<file path="src/rtl/gshare_branch_tracker_if.sv">
// Bundle of allocation, resolution, flush and training signals between the
// pipeline/predictor side (master) and the branch tracker (slave).
interface gshare_branch_tracker_if #(
   parameter int PC_BITS   = 7,
   parameter int HIST_BITS = 7,
   parameter int TAG_BITS  = 2
);
   logic                 alloc_valid;
   logic                 alloc_ready;
   logic [PC_BITS-1:0]   alloc_pc;
   logic [HIST_BITS-1:0] alloc_history;
   logic                 alloc_pred_taken;
   logic [TAG_BITS-1:0]  alloc_tag;
   logic                 resolve_valid;
   logic [TAG_BITS-1:0]  resolve_tag;
   logic                 resolve_taken;
   logic                 flush;
   logic                 train_valid;
   logic [PC_BITS-1:0]   train_pc;
   logic [HIST_BITS-1:0] train_history;
   logic                 train_taken;
   logic                 train_mispredicted;
   logic [TAG_BITS:0]    count;

   modport master (
      output alloc_valid, alloc_pc, alloc_history, alloc_pred_taken,
             resolve_valid, resolve_tag, resolve_taken, flush,
      input  alloc_ready, alloc_tag, train_valid, train_pc, train_history,
             train_taken, train_mispredicted, count
   );

   modport slave (
      input  alloc_valid, alloc_pc, alloc_history, alloc_pred_taken,
             resolve_valid, resolve_tag, resolve_taken, flush,
      output alloc_ready, alloc_tag, train_valid, train_pc, train_history,
             train_taken, train_mispredicted, count
   );
endinterface

</file>
<file path="src/rtl/gshare_branch_tracker.sv">
// In-order tracking queue for gshare predictions: resolves by tag out of order,
// retires in program order into the predictor's training port, squashes on mispredict.
module gshare_branch_tracker #(
   parameter int PC_BITS   = 7,
   parameter int HIST_BITS = 7,
   parameter int DEPTH     = 4,
   parameter int TAG_BITS  = 2
) (
   input logic                    clk,
   input logic                    rst,
   gshare_branch_tracker_if.slave bus
);
   localparam logic [TAG_BITS:0]   FULL_CNT = (TAG_BITS+1)'(DEPTH);
   localparam logic [TAG_BITS:0]   CNT_ONE  = (TAG_BITS+1)'(1);
   localparam logic [TAG_BITS-1:0] PTR_ONE  = TAG_BITS'(1);

   logic [DEPTH-1:0]     valid_q, valid_d, resolved_q, resolved_d;
   logic [DEPTH-1:0]     pred_q, pred_d, act_q, act_d;
   logic [PC_BITS-1:0]   pc_q [DEPTH];
   logic [PC_BITS-1:0]   pc_d [DEPTH];
   logic [HIST_BITS-1:0] hist_q [DEPTH];
   logic [HIST_BITS-1:0] hist_d [DEPTH];
   logic [TAG_BITS-1:0]  head_q, head_d, tail_q, tail_d;
   logic [TAG_BITS:0]    count_q, count_d;
   logic                 train_valid_q, train_valid_d;
   logic [PC_BITS-1:0]   train_pc_q, train_pc_d;
   logic [HIST_BITS-1:0] train_hist_q, train_hist_d;
   logic                 train_taken_q, train_taken_d;
   logic                 train_mis_q, train_mis_d;
   logic                 alloc_ready, alloc_ok, retire, mispred;

   // Readiness looks only at the registered count, so a same-cycle retire never frees a slot early.
   assign alloc_ready = (count_q != FULL_CNT);
   assign alloc_ok    = bus.alloc_valid && alloc_ready;
   assign retire      = valid_q[head_q] && resolved_q[head_q];
   assign mispred     = act_q[head_q] ^ pred_q[head_q];

   assign bus.alloc_ready        = alloc_ready;
   assign bus.alloc_tag          = tail_q;
   assign bus.count              = count_q;
   assign bus.train_valid        = train_valid_q;
   assign bus.train_pc           = train_pc_q;
   assign bus.train_history      = train_hist_q;
   assign bus.train_taken        = train_taken_q;
   assign bus.train_mispredicted = train_mis_q;

   always_comb begin
      valid_d       = valid_q;
      resolved_d    = resolved_q;
      pred_d        = pred_q;
      act_d         = act_q;
      pc_d          = pc_q;
      hist_d        = hist_q;
      head_d        = head_q;
      tail_d        = tail_q;
      count_d       = count_q;
      train_valid_d = 1'b0;
      train_pc_d    = train_pc_q;
      train_hist_d  = train_hist_q;
      train_taken_d = train_taken_q;
      train_mis_d   = train_mis_q;

      if (bus.flush) begin
         valid_d    = '0;
         resolved_d = '0;
         head_d     = '0;
         tail_d     = '0;
         count_d    = '0;
      end else begin
         if (bus.resolve_valid && valid_q[bus.resolve_tag] && !resolved_q[bus.resolve_tag]) begin
            resolved_d[bus.resolve_tag] = 1'b1;
            act_d[bus.resolve_tag]      = bus.resolve_taken;
         end
         if (alloc_ok) begin
            valid_d[tail_q]    = 1'b1;
            resolved_d[tail_q] = 1'b0;
            pred_d[tail_q]     = bus.alloc_pred_taken;
            pc_d[tail_q]       = bus.alloc_pc;
            hist_d[tail_q]     = bus.alloc_history;
            tail_d             = tail_q + PTR_ONE;
         end
         case ({alloc_ok, retire})
            2'b10:   count_d = count_q + CNT_ONE;
            2'b01:   count_d = count_q - CNT_ONE;
            default: count_d = count_q;
         endcase
         if (retire) begin
            train_valid_d      = 1'b1;
            train_pc_d         = pc_q[head_q];
            train_hist_d       = hist_q[head_q];
            train_taken_d      = act_q[head_q];
            train_mis_d        = mispred;
            valid_d[head_q]    = 1'b0;
            resolved_d[head_q] = 1'b0;
            head_d             = head_q + PTR_ONE;
            // Wrong-path work behind a mispredict is discarded, including this cycle's allocation.
            if (mispred) begin
               valid_d    = '0;
               resolved_d = '0;
               tail_d     = head_q + PTR_ONE;
               count_d    = '0;
            end
         end
      end
   end

   always_ff @(posedge clk) begin
      if (rst) begin
         valid_q       <= '0;
         resolved_q    <= '0;
         pred_q        <= '0;
         act_q         <= '0;
         head_q        <= '0;
         tail_q        <= '0;
         count_q       <= '0;
         train_valid_q <= 1'b0;
         train_pc_q    <= '0;
         train_hist_q  <= '0;
         train_taken_q <= 1'b0;
         train_mis_q   <= 1'b0;
      end else begin
         valid_q       <= valid_d;
         resolved_q    <= resolved_d;
         pred_q        <= pred_d;
         act_q         <= act_d;
         head_q        <= head_d;
         tail_q        <= tail_d;
         count_q       <= count_d;
         train_valid_q <= train_valid_d;
         train_pc_q    <= train_pc_d;
         train_hist_q  <= train_hist_d;
         train_taken_q <= train_taken_d;
         train_mis_q   <= train_mis_d;
      end
   end

   // Payload is qualified by valid, so it needs no reset.
   always_ff @(posedge clk) begin
      pc_q   <= pc_d;
      hist_q <= hist_d;
   end
endmodule

</file>
<file path="src/flat_wrapper.sv">
// flat-port wrapper written by rule: the top's interface ports become plain ports
module gshare_branch_tracker_flat 
#(
   parameter int PC_BITS   = 7,
   parameter int HIST_BITS = 7,
   parameter int DEPTH     = 4,
   parameter int TAG_BITS  = 2
)
  (clk, rst, bus_alloc_valid, bus_alloc_pc, bus_alloc_history, bus_alloc_pred_taken, bus_resolve_valid, bus_resolve_tag, bus_resolve_taken, bus_flush, bus_alloc_ready, bus_alloc_tag, bus_train_valid, bus_train_pc, bus_train_history, bus_train_taken, bus_train_mispredicted, bus_count);
  gshare_branch_tracker_if #(.PC_BITS(PC_BITS), .HIST_BITS(HIST_BITS), .TAG_BITS(TAG_BITS)) bus_i ();
  input logic clk;
  input logic rst;
  input wire logic [$bits(bus_i.alloc_valid)-1:0] bus_alloc_valid;
  input wire logic [$bits(bus_i.alloc_pc)-1:0] bus_alloc_pc;
  input wire logic [$bits(bus_i.alloc_history)-1:0] bus_alloc_history;
  input wire logic [$bits(bus_i.alloc_pred_taken)-1:0] bus_alloc_pred_taken;
  input wire logic [$bits(bus_i.resolve_valid)-1:0] bus_resolve_valid;
  input wire logic [$bits(bus_i.resolve_tag)-1:0] bus_resolve_tag;
  input wire logic [$bits(bus_i.resolve_taken)-1:0] bus_resolve_taken;
  input wire logic [$bits(bus_i.flush)-1:0] bus_flush;
  output wire logic [$bits(bus_i.alloc_ready)-1:0] bus_alloc_ready;
  output wire logic [$bits(bus_i.alloc_tag)-1:0] bus_alloc_tag;
  output wire logic [$bits(bus_i.train_valid)-1:0] bus_train_valid;
  output wire logic [$bits(bus_i.train_pc)-1:0] bus_train_pc;
  output wire logic [$bits(bus_i.train_history)-1:0] bus_train_history;
  output wire logic [$bits(bus_i.train_taken)-1:0] bus_train_taken;
  output wire logic [$bits(bus_i.train_mispredicted)-1:0] bus_train_mispredicted;
  output wire logic [$bits(bus_i.count)-1:0] bus_count;
  assign bus_i.alloc_valid = bus_alloc_valid;
  assign bus_i.alloc_pc = bus_alloc_pc;
  assign bus_i.alloc_history = bus_alloc_history;
  assign bus_i.alloc_pred_taken = bus_alloc_pred_taken;
  assign bus_i.resolve_valid = bus_resolve_valid;
  assign bus_i.resolve_tag = bus_resolve_tag;
  assign bus_i.resolve_taken = bus_resolve_taken;
  assign bus_i.flush = bus_flush;
  assign bus_alloc_ready = bus_i.alloc_ready;
  assign bus_alloc_tag = bus_i.alloc_tag;
  assign bus_train_valid = bus_i.train_valid;
  assign bus_train_pc = bus_i.train_pc;
  assign bus_train_history = bus_i.train_history;
  assign bus_train_taken = bus_i.train_taken;
  assign bus_train_mispredicted = bus_i.train_mispredicted;
  assign bus_count = bus_i.count;
  gshare_branch_tracker #(.PC_BITS(PC_BITS), .HIST_BITS(HIST_BITS), .DEPTH(DEPTH), .TAG_BITS(TAG_BITS)) u_core (.clk(clk), .rst(rst), .bus(bus_i));
endmodule
</file>
<file path="config.mk">
export PLATFORM = ihp-sg13g2
export DESIGN_NAME = gshare_branch_tracker_flat
export DESIGN_NICKNAME = d
export VERILOG_FILES = /design/src/rtl/gshare_branch_tracker_if.sv /design/src/rtl/gshare_branch_tracker.sv /design/src/flat_wrapper.sv
export SDC_FILE = /design/constraint.sdc
export NUM_CORES = 1
export LEC_CHECK = 0
export ABC_AREA = 1
export BUFFER_PORTS_ARGS = -buffer_cell sg13g2_buf_2
export CORE_AREA = 20 20 125 205
export CTS_CLUSTER_DIAMETER = 80
export CTS_CLUSTER_SIZE = 5
export DETAILED_ROUTE_END_ITERATION = 7
export DIE_AREA = 0 0 145 225
export PLACE_DENSITY_LB_ADDON = 0.08
export SLEW_MARGIN = 0
export SYNTH_ARGS = -nofsm -noshare
export SYNTH_HDL_FRONTEND = slang
export SYNTH_SLANG_ARGS = --single-unit
</file>
<file path="constraint.sdc">
create_clock -name clk -period 1.2 [get_ports clk]
set_input_delay 0.24 -clock clk [delete_from_list [all_inputs] [get_ports clk]]
set_output_delay 0.24 -clock clk [all_outputs]
set_load 0.1 [all_outputs]
</file>
* Word-level counts from Yosys, hierarchy flattened
Cells that the tools add are included.
** Word-level totals
- Input port bits :: 23
- Flip-flop bits (word level) :: 96
- Logic and storage cells :: 107
- Output and inout bits :: 23
** Operators by class
- Bitwise gates (word level) :: 11
- Add/subtract/negate cells :: 4
- Reduce and logical (&&, ||, !) cells :: 13
- Eq/ne operators :: 3
- Magnitude comparators :: 9
- Mux-type cells :: 47
** Operators by type and width (count)
- 28-bit bitwise mux :: 2
- 4-bit two-way mux :: 10
- 7-bit two-way mux :: 5
- 7-bit binary-select mux with 2-bit select :: 2
- 7-bit demux with 2-bit select :: 1
- 4-bit AND :: 3
- 1-bit binary-select mux with 2-bit select :: 6
- 1-bit two-way mux :: 10
- 2-bit by 3-bit less-than comparator with 1-bit output (second input constant) :: 3
- 4-bit bitwise mux :: 2
- 1-bit logical AND :: 8
- 4-bit NOT :: 2
- 4-bit OR :: 2
- 1-bit demux with 2-bit select :: 3
- 2-bit by 1-bit greater-or-equal comparator with 1-bit output (second input constant) :: 3
- 3-bit greater-or-equal comparator (second input constant) :: 2
- 2-bit two-way mux :: 3
- 3-bit two-way mux :: 2
- 2-bit NOT with 3-bit output :: 2
- 3-bit case mux with 2 select lines :: 1
- 2-bit AND reduction :: 3
- 2-bit by 1-bit adder with 2-bit output (second input constant) :: 2
- 3-bit by 1-bit adder with 3-bit output (second input constant) :: 1
- 3-bit by 1-bit less-than comparator with 1-bit output (second input constant) :: 1
- 8 further kinds :: 8

* Logic depth before layout (Yosys ltp)
Gate-level depths: netlist of run 1.
- Word-level depth :: 13
- Mapped depth :: 14
- Depth with buffers taken out :: 12

* Worst setup path after synthesis of run 1
OpenSTA, ideal clock, no wires.
- Path type :: register to register
- From :: reg u_core.count_q[0] (netlist: u_core.bus.count[0])
- To :: reg u_core.pred_q[1]
- Stages on the path, launching flop included :: 11
- Data required time :: 1076 ps
- Path buffers :: 1
- Slack :: -487 ps
- Arrival :: 1563 ps
- Cells stage by stage :: dfrbpq_1 -> nor2_1 -> nand2_2 -> nand2_2 -> inv_2 -> nand2_1 -> nor2_1 -> nand2_2 -> buf_2 -> o21ai_1 -> a21oi_1
** Between the ends
- Longest elaborated chain between the ends :: 3
** RTL lines
- from (decl) :: RTL line gshare_branch_tracker.sv:24 : logic [TAG_BITS:0] count_q, count_d;
- from (signal assigned) :: RTL line gshare_branch_tracker.sv:128 : count_q <= count_d;
- 3-bit != test :: RTL line gshare_branch_tracker.sv:33 : assign alloc_ready = (count_q != FULL_CNT);
- named net bus_alloc_ready :: RTL line flat_wrapper.sv:21 : output wire logic [$bits(bus_i.alloc_ready)-1:0] bus_alloc_ready;
- 1-bit logical AND :: RTL line gshare_branch_tracker.sv:34 : assign alloc_ok = bus.alloc_valid && alloc_ready;
- 2-bit AND reduction (no source line)
- to (signal assigned) :: RTL line gshare_branch_tracker.sv:124 : pred_q <= pred_d;
- to (decl) :: RTL line gshare_branch_tracker.sv:18 : logic [DEPTH-1:0] pred_q, pred_d, act_q, act_d;
The timed path passes the listed nets, and every way through them passes these cells.
A chain may end at the register's enable or synchronous reset.

* Worst setup path after layout of run 1
- From :: reg u_core.head_q[1]
- To :: reg u_core.train_hist_q[4] (netlist: u_core.bus.train_history[4])
** Between the ends
- Longest elaborated chain between the ends :: 4
- Elaborated cells on any way between the ends :: 10
** RTL lines
- from (decl) :: RTL line gshare_branch_tracker.sv:23 : logic [TAG_BITS-1:0] head_q, head_d, tail_q, tail_d;
- from (signal assigned) :: RTL line gshare_branch_tracker.sv:113 : head_q <= '0;
- from (signal assigned) :: RTL line gshare_branch_tracker.sv:126 : head_q <= head_d;
- 1-bit binary-select mux with 2-bit select or 2-bit NOT with 3-bit output (tied branches) :: RTL line gshare_branch_tracker.sv:35, gshare_branch_tracker.sv:90
- 1-bit two-way mux (not written as such) or 7-bit binary-select mux with 2-bit select (tied branches) :: RTL line gshare_branch_tracker.sv:35, gshare_branch_tracker.sv:90
- 1-bit logical AND or 7-bit two-way mux (tied branches) :: RTL line gshare_branch_tracker.sv:35, gshare_branch_tracker.sv:90
- 2-bit AND reduction (no source line) or 7-bit two-way mux (tied branches)
- to (signal assigned) :: RTL line gshare_branch_tracker.sv:131 : train_hist_q <= train_hist_d;
- to (decl) :: RTL line gshare_branch_tracker.sv:27 : logic [HIST_BITS-1:0] train_hist_q, train_hist_d;
Parallel ways exist; a longest one is shown, timed or not. The select of a mux whose other input is x is not followed.

==> flow_summary.yaml, run 1 <==
critical_path:
  crit_arrival_ns: 1.36
  crit_buf_inv: 3
  r2r_start: "u_core.head_q[1]"
  critPathMaxStageDelay_ns: 0.22
  cp-start-kind: "flip-flop"
  critPathSlowestCell: "dfrbpq_2"
  cp_max_fo: 8
  end_kind: "flip-flop"
  critPathRequiredTime_ns: 1.37
  r2r_slack_ns: 0.01
  crit_start: "u_core.head_q[1]"
  cp_cell_sequence: "buf_8 > nand3_1 > nand2_2 > nor2_2 > nor2_2 > nand2_2 > buf_8 > buf_1 > a21oi_2 > a21oi_2 > nor2_1"
  critical_path_class: "reg -> reg"
  crit_family: "simple AND/OR/NAND/NOR gates"
timing:
  hold_viol_final: 0
  relSlewSlack_pct: 89.7
  grt_setup_unrepaired: "true"
  drv_fanout: 1
  drv_slew: 0
  worstMarginPinSlew_ns: 0.259
  fin_crit_sh_pct: 99.0
  fin_ws_ns: 0.0119
  setup-violations-final: 0
  fin_crit_ns: 1.19
  skew_ns: 0.00545
  max_freq_mhz: 842
cells_and_area:
  nets: 758
  antennaDiodeCount: 0
  fill_cells: 1074
  multi_input_area_mm2: 0.00328
  final-seq-area_mm2: 0.00471
  area_growth_syn_to_layout_pct: 32.3
  layout-drive-gt1-share_pct: 23.9
drt:
  wl_metal2_mm: 10.1
  viasPerCell: 5.39
  drt_iter0_drc: 207
  avgRoutedWirePerCell_um: 22.6
  dr_wl_metal3_mm: 6.25
  antenna_left: 0
  drc: 0
  drt_first_pass_iters: 4
  routed_wl_mm: 16.9
  wl_metal4_um: 597
  via_count: 4031
die:
  die_w_um: 145
  io_pins: 46
  dieHeight_um: 225
  nWellTaps: 0
  std_cell_rows: 48
  die-area_mm2: 0.0326
  core_area_mm2: 0.0190
  start_util_pct: 44.3
clocking:
  htreeDepth: 4
  clk_pin_slew_ns: 0.03
  clk_latency_ns: 0.30
  cts_buffers: 17
  cts-root-buf: "buf_8"
  clockBufferDepth: 2
  cts.sinks: 96
  cts_tree: "done"
global_route:
  grt-ovfl-total: 0
  antenna_found_initial: 0
  grt_max_degree: 17
  grt_pass1_wl_mm: 26.0
  grt_pass1_vias: 3937
  grt_usage_pct: 7.20
pwr:
  finalPower_uw: 8600
  ir_drop_uv: 15000
  p_per_area_mw_per_mm2: 773
  p_leak_uw: 0.549
logic_synthesis:
  synthDistinctLibCells: 25
  synth_seq_area_share_pct: 56.0
  netlist_instances: 519
  syn_area_mm2: 0.00841
  synthFlopType: "dfrbpq_1"
  postSynthAreaPerCell_um2: 16.2
  synth-seq-cells: 96
  ys_warn_count: 1
min_path:
  min_path_type: "in -> reg"
  hold_start: "rst"
job:
  max_cap_violations: 0
run_status:
  violations: "fanout limit"
  status: "complete, but fails checks"
placed_design:
  preCtsSetupSlack_ns: -0.0761
  hpwl_mm: 12.8
  gp_congestion: 0.507
  port-buffer-count: 45
[final cells by class]
class                   count  share of cell area, %
clock buffers              32                   7.71
inverters                  44                   2.22
multi-input cells         352                   29.5
flip-flops and latches     96                   42.4
tie cells                  96                   6.26
repair buffers            128                   11.9
[routing by layer]
layer | up-vias | GRT usage [%] | share of wire (%)
Metal3 | 117 | 9.43 | 37
Metal4 | 2 | 0 | 3.5
Metal5 | - | 0 | 0.012
Metal2 | 1767 | 20.8 | 59
Metal1 | 2145 | - | -
[flip-flops by register name, indices dropped and copies added (netlist names)]
name                           count
u_core.bus.train_mispredicted      1
u_core.head_q                      2
u_core.bus.train_valid             1
u_core.resolved_q                  4
u_core.hist_q                     28
u_core.bus.count                   3
u_core.valid_q                     4
u_core.pred_q                      4
u_core.act_q                       4
u_core.bus.train_history           7
u_core.pc_q                       28
u_core.bus.train_taken             1
u_core.bus.train_pc                7
u_core.bus.alloc_tag               2
[worst paths after layout]
path	endpoint	cells past startpoint
setup / recovery	u_core.bus.train_history[4]	11
hold / removal	u_core.bus.train_pc[2]	2
setup reg to reg	u_core.bus.train_history[4]	11
hold reg to reg	u_core.pc_q[1]	2
[kinds of logic (layout without fill, tap and decap cells)]
kind of cell | Yosys count | after routing | share of synthesized area, %
AOI/OAI and AO/OA | 136 | 136 | 16.5
xor gates and xnor gates | 4 | 4 | 0.691
and+or+nand+nor | 212 | 212 | 19.9
other | 1 | 96 | 0.0863
DFF | 96 | 96 | 56.0
buffers and inverters | 70 | 204 | 6.89
[power by group]
group / total, uW / internal, uW / switching [uW]
logic: 520 / 209 / 310
registers: 4960 / 4830 / 131
clock network: 3120 / 2130 / 986
total: 8600 / 7170 / 1430
[cell usage after synthesis, types with 4 or more instances]
library cell  number  area, um2
a21oi_2           18        261
inv_1             40        218
and2_1             5       45.4
buf_8              6        142
nand3_1           14        127
nand4_1            5       54.4
nor2_1            45        327
nor2_2             4       43.5
buf_4              4       58.1
nand2_1          112        813
nor2b_1            4       36.3
buf_1              7       50.8
a21oi_1           18        163
o21ai_1           71        644
a22oi_1           29        315
nor3_1             7       63.5
nand2b_1           4       36.3
nand2_2           11        120
buf_2              9       81.6
dfrbpq_1          96       4700
inv_2              4       29.0
[layout by cell type (no fill, tap or decap), drive strengths merged, types with 4 or more instances in the layout]
master	netlist	routed
nor3	7	7
a22oi	29	29
nand2	123	123
dfrbpq	96	96
nor2	49	49
nand4	5	5
inv	44	44
a21oi	36	36
o21ai	71	71
nand3	14	14
nand2b	4	4
and2	5	5
buf	26	160
tiehi	1	96
nor2b	4	4
[metrics by stage]
step	std cells	area (um2)	util, %	hold WS (ns)	setup TNS [ns]
after floorplan	614	9180	-	0.266	-12.79
after global placement	698	9820	51.7	0.277	-0.200
after detailed placement	698	9820	51.7	0.281	-0.693
after CTS	734	10800	56.6	0.0809	0
after global routing	748	11100	58.6	0.0799	-0.610
final	748	11100	58.6	0.0944	0
[timing repair]
action | CTS | global route
gates cloned | 0 | 0
gates resized for setup | 9 | 45
endpoints found under the setup margin | 20 | 78
setup buffers | 4 | 14
hold buffers | 0 | 0
pin swaps | 3 | 15
No activity file was read; power rests on OpenSTA's default activity.
==> run 2, diff against run 1 <==
==> constraint.sdc (replaced) <==
create_clock -name clk -period 1.3 [get_ports clk]
set_input_delay 0.26 -clock clk [delete_from_list [all_inputs] [get_ports clk]]
set_output_delay 0.26 -clock clk [all_outputs]
set_load 0.1 [all_outputs]
==> flow_summary.yaml, run 2 (same netlist as run 1, synthesis figures left out) <==
drt:
  viasPerCell: 5.35
  avgRoutedWirePerCell_um: 22.8
  antenna_left: 0
  via_count: 3924
  routed_wl_mm: 16.7
  drc: 0
  drt_iter0_drc: 199
  drt_first_pass_iters: 4
critical_path:
  r2r_slack_ns: 0.08
  critical_path_class: "reg -> reg"
  cp_max_fo: 7
  end_kind: "flip-flop"
  r2r_end: "u_core.bus.train_mispredicted"
  r2r_cells: 10
  crit_arrival_ns: 1.40
  r2r_start: "u_core.head_q[0]"
  critPathRequiredTime_ns: 1.48
  cp-start-kind: "flip-flop"
die:
  core_area_mm2: 0.0190
  die_w_um: 145
  nWellTaps: 0
  start_util_pct: 44.3
  dieHeight_um: 225
  std_cell_rows: 48
  die-area_mm2: 0.0326
  io_pins: 46
pwr:
  p_leak_uw: 0.562
  power_frac_comb_pct: 6.0
  p_seq_share_pct: 57.7
  p_sw_share_pct: 16.5
  internal_power_uw: 6620
  ir_drop_uv: 26200
  clkPwrFrac_pct: 36.3
  power.switching_uw: 1310
  p_per_area_mw_per_mm2: 733
global_route:
  use_metal2_pct: 21.7
  grt_usage_pct: 7.15
  antenna_found_initial: 0
  grt_max_degree: 17
  grt_pass1_vias: 3838
  grtUsagemetal3_pct: 8.60
  grt-ovfl-total: 0
  grt_pass1_wl_mm: 25.7
  top_usage_layer: "Metal2"
  grtUsagemetal4_pct: 0
timing:
  setup-violations-final: 0
  holdWs_ns: 0.115
  fin_crit_ns: 1.22
  fin_crit_sh_pct: 93.8
  fin_ws_ns: 0.0808
  hold_viol_final: 0
  grt_setup_unrepaired: "true"
  skew_ns: 0.00696
  relSlewSlack_pct: 87.6
  drv_slew: 0
  worstMarginPinSlew_ns: 0.311
  drv_fanout: 1
  max_freq_mhz: 820
cells_and_area:
  reg_top3: "u_core.hist_q (28), u_core.pc_q (28)"
  final_cells: 733
  antennaDiodeCount: 0
  mostFrequentLayoutCells: "tiehi, nand2_1, dfrbpq_1"
  area_growth_syn_to_layout_pct: 28.7
  layout-drive-gt1-share_pct: 22.2
  nets: 743
  layout_commonest_cell: "tiehi"
  fill_cells: 1092
clocking:
  postCtsHoldBufs: 0
  cts.sinks: 96
  cts_buffers: 17
  clk_pin_slew_ns: 0.03
  cts-root-buf: "buf_8"
  clockBufferDepth: 2
  htreeDepth: 4
  clk_latency_ns: 0.30
  cts_tree: "done"
run_status:
  violations: "fanout limit"
  status: "complete, but fails checks"
min_path:
  min_path_type: "in -> reg"
  hold_start: "rst"
  hold_end: "u_core.bus.train_pc[2]"
  whs_path_depth: 2
job:
  max_cap_violations: 0
placed_design:
  dpl.cell_count: 688
  hpwl_mm: 13.0
  port-buffer-count: 45
  gp_congestion: 0.510
  preCtsSetupSlack_ns: -0.0387
## run 2: cell count changes in the layout (fill, tap and decap cells not counted), sizes merged
cell	previous run	this run
buf	160	145
## run 2: per-stage QoR
stage / instance area, um2 / TNS, ns / total power (uW) / utilization [%]
2_1_floorplan: 9180 / -6.20 / 4930 / -
4_1_cts: 10600 / 0 / 7960 / 55.6
3_3_place_gp: 9690 / 0 / 5050 / 51.0
6_report: 10800 / 0 / 7930 / 57.0
3_5_place_dp: 9690 / -0.139 / 5070 / 51.0
5_1_grt: 10800 / -0.198 / 8190 / 57.0
## run 2: critical path, stage by stage, from the launching register on
cell and delay, ns:
dfrbpq_2 0.23, buf_2 0.12, nand3_1 0.11, nand2_2 0.06, nor2_2 0.05, inv_1 0.05
nand2_2 0.09, buf_1 0.10, nor2_1 0.14, nand2_2 0.11, nand2_1 0.05
## run 2: worst max path at each step
stage                             start  slack (ns)                            end  cells past startpoint
global placement     bus_resolve_tag[0]       0.004           u_core.resolved_q[1]                      9
floorplan           u_core.bus.count[1]       -0.13               u_core.pred_q[0]                     10
detailed placement   bus_resolve_tag[0]       -0.04           u_core.resolved_q[3]                      9
global route           u_core.head_q[1]       -0.02           u_core.resolved_q[2]                     10
CTS                    u_core.head_q[0]       0.007    u_core.bus.train_history[4]                     10
finish                 u_core.head_q[0]        0.08  u_core.bus.train_mispredicted                     10
## run 2: repair_timing
item | CTS | global route
setup endpoints to repair | 12 | 47
pin swaps | 0 | 5
setup buffers | 0 | 13
gates resized for setup | 4 | 34
## run 2: final cells by class
cell class	count	area, um2	area share, %
Inverter	44	247	2.28
Clock buffer	32	858	7.93
Timing Repair Buffer	113	1060	9.83
Tie cell	96	697	6.44
Sequential cell	96	4710	43.6
Multi-Input combinational cell	352	3240	30.0
## run 2: per-layer routing
metal	wire, um	part of all wire, %
Metal3	5830	35
Metal4	874	5.2
Metal5	1	0.0060
Metal2	10000	60
## run 2: power by group through the flow
stage / clock network, uW / registers (uW) / logic (uW)
2_1_floorplan: 0 / 4600 / 323
3_3_place_gp: 0 / 4610 / 440
3_5_place_dp: 0 / 4620 / 455
4_1_cts: 2920 / 4580 / 461
5_1_grt: 3040 / 4600 / 542
6_report: 2880 / 4580 / 474
==> run 3, diff against run 2 <==
--- a/config.mk
+++ b/config.mk
@@ -8,6 +8,7 @@
 export ABC_AREA = 1
 export BUFFER_PORTS_ARGS = -buffer_cell sg13g2_buf_2
 export CORE_AREA = 20 20 125 205
+export CTS_BUF_LIST = sg13g2_buf_4
 export CTS_CLUSTER_DIAMETER = 80
 export CTS_CLUSTER_SIZE = 5
 export DETAILED_ROUTE_END_ITERATION = 7
==> flow_summary.yaml, run 3 (same netlist as run 1, synthesis figures left out) <==
cells_and_area:
  layout_commonest_cell: "tiehi"
  area_growth_syn_to_layout_pct: 21.7
  design_area_mm2: 0.0102
  nets: 742
  reg_top3: "u_core.hist_q (28), u_core.pc_q (28)"
  final_cells: 732
  antennaDiodeCount: 0
  layout-drive-gt1-share_pct: 21.7
  mostFrequentLayoutCells: "tiehi, nand2_1, dfrbpq_1"
  final_core_util_pct: 53.9
clocking:
  cts_tree: "done"
  cts-root-buf: "buf_4"
  clk_pin_slew_ns: 0.05
  htreeDepth: 4
  postCtsHoldBufs: 0
  cts.sinks: 96
  cts_buffers: 17
  clockBufferDepth: 2
  clk_latency_ns: 0.30
pwr:
  ir_drop_uv: 7930
  power_frac_comb_pct: 7.6
  p_sw_share_pct: 17.2
  power.switching_uw: 1070
  p_per_area_mw_per_mm2: 607
  clkPwrFrac_pct: 19.0
  p_seq_share_pct: 73.4
  internal_power_uw: 5140
  p_leak_uw: 0.577
timing:
  skew_ns: 0.00811
  worstMarginPinSlew_ns: 0.312
  relSlewSlack_pct: 87.6
  fin_crit_sh_pct: 94.6
  grt_setup_unrepaired: "true"
  max_freq_mhz: 813
  drv_fanout: 1
  drv_slew: 0
  setup-violations-final: 0
  hold_viol_final: 0
  fin_crit_ns: 1.23
critical_path:
  critical_path_class: "reg -> reg"
  cp_max_fo: 6
  critPathMaxStageDelay_ns: 0.22
  cp-start-kind: "flip-flop"
  critPathSlowestCell: "dfrbpq_2"
  crit_arrival_ns: 1.39
  critPathRequiredTime_ns: 1.46
  cp_cell_sequence: "buf_1 > inv_2 > nor2_2 > buf_1 > a21oi_1 > nand2_1 > nand2_2 > nand2_2 > nand2_2 > nand2_2 > nor3_1"
  path_common_cell: "nand2_2"
  end_kind: "flip-flop"
die:
  std_cell_rows: 48
  nWellTaps: 0
  core_area_mm2: 0.0190
  dieHeight_um: 225
  die_w_um: 145
  die-area_mm2: 0.0326
  io_pins: 46
  start_util_pct: 44.3
global_route:
  grt_usage_pct: 7.07
  antenna_found_initial: 0
  grt_pass1_wl_mm: 25.5
  grt_max_degree: 17
  grt_pass1_vias: 3813
  grt-ovfl-total: 0
placed_design:
  gp_congestion: 0.510
  dpl.cell_count: 688
  port-buffer-count: 45
  hpwl_mm: 13.0
  placed_cell_area_mm2: 0.00969
job:
  max_cap_violations: 0
run_status:
  status: "complete, but fails checks"
  violations: "fanout limit"
drt:
  drt_iter0_drc: 205
  via_count: 3940
  routed_wl_mm: 16.5
  wl_metal2_mm: 9.97
  antenna_left: 0
  wl_metal4_um: 609
  avgRoutedWirePerCell_um: 22.5
  viasPerCell: 5.38
  drc: 0
  drt_first_pass_iters: 4
  dr_wl_metal3_mm: 5.89
min_path:
  min_path_type: "in -> reg"
run 3: cell count changes in the layout (fill, tap and decap cells not counted), moves of 15 or more:
cell / previous run / this run
buf_1: 55 / 38
buf_16: 16 / 0
inv_1: 40 / 55
buf_4: 7 / 24
run 3: area by class of cell:
type                       count  area [um2]
sequential                    96        4710
timing repair buffer         112        1030
fill                        1146        8760
clock inverter                15        81.6
multi-input combinational    352        3220
inverter                      44         247
tie                           96         697
clock buffer                  17         247
run 3: per-layer routing:
metal   share of wire (%)  global-route usage [%]
Metal5                  0                       0
Metal3                 36                    8.73
Metal4                3.7                       0
Metal2                 61                    21.1
run 3: worst max-delay path, delay by kind of cell (launching register included):
family | cells | cell delay [ns]
flip-flops | 1 | 0.22
AO/OA/AOI/OAI | 1 | 0.08
AND/OR/NAND/NOR | 7 | 0.57
buffers and inverters | 3 | 0.21
run 3: timing repair:
item,CTS,global route
setup endpoints to repair,20,61
cloned,0,0
pin swaps,0,2
setup buffers,0,12
resized for setup,4,26
run 3: per-stage QoR:
stage                     power [uW]  hold slack (ns)  setup slack [ns]  setup TNS, ns
after floorplan                 4930            0.266            -0.132          -6.20
after global placement          5050            0.277           0.00445              0
after detailed placement        5070            0.280           -0.0387         -0.139
after CTS                       6240           0.0923           0.00798              0
after global routing            6450           0.0844           -0.0178        -0.0509
final                           6210            0.110            0.0704              0
run 3: worst paths after layout:
check                         from                endpoint  slack, ns  cells after the start
setup reg to reg  u_core.head_q[1]    u_core.resolved_q[1]       0.07                     11
hold / removal                 rst  u_core.bus.train_pc[2]       0.11                      2
setup / recovery  u_core.head_q[1]    u_core.resolved_q[1]       0.07                     11
hold reg to reg   u_core.pred_q[2]        u_core.pred_q[2]       0.30                      2
run 3: power by group through the flow:
stage,logic (uW),registers [uW],clock network (uW)
finish,472,4560,1180
global route,540,4580,1330
CTS,459,4560,1220
detailed placement,455,4620,0
global placement,440,4610,0
floorplan,323,4600,0
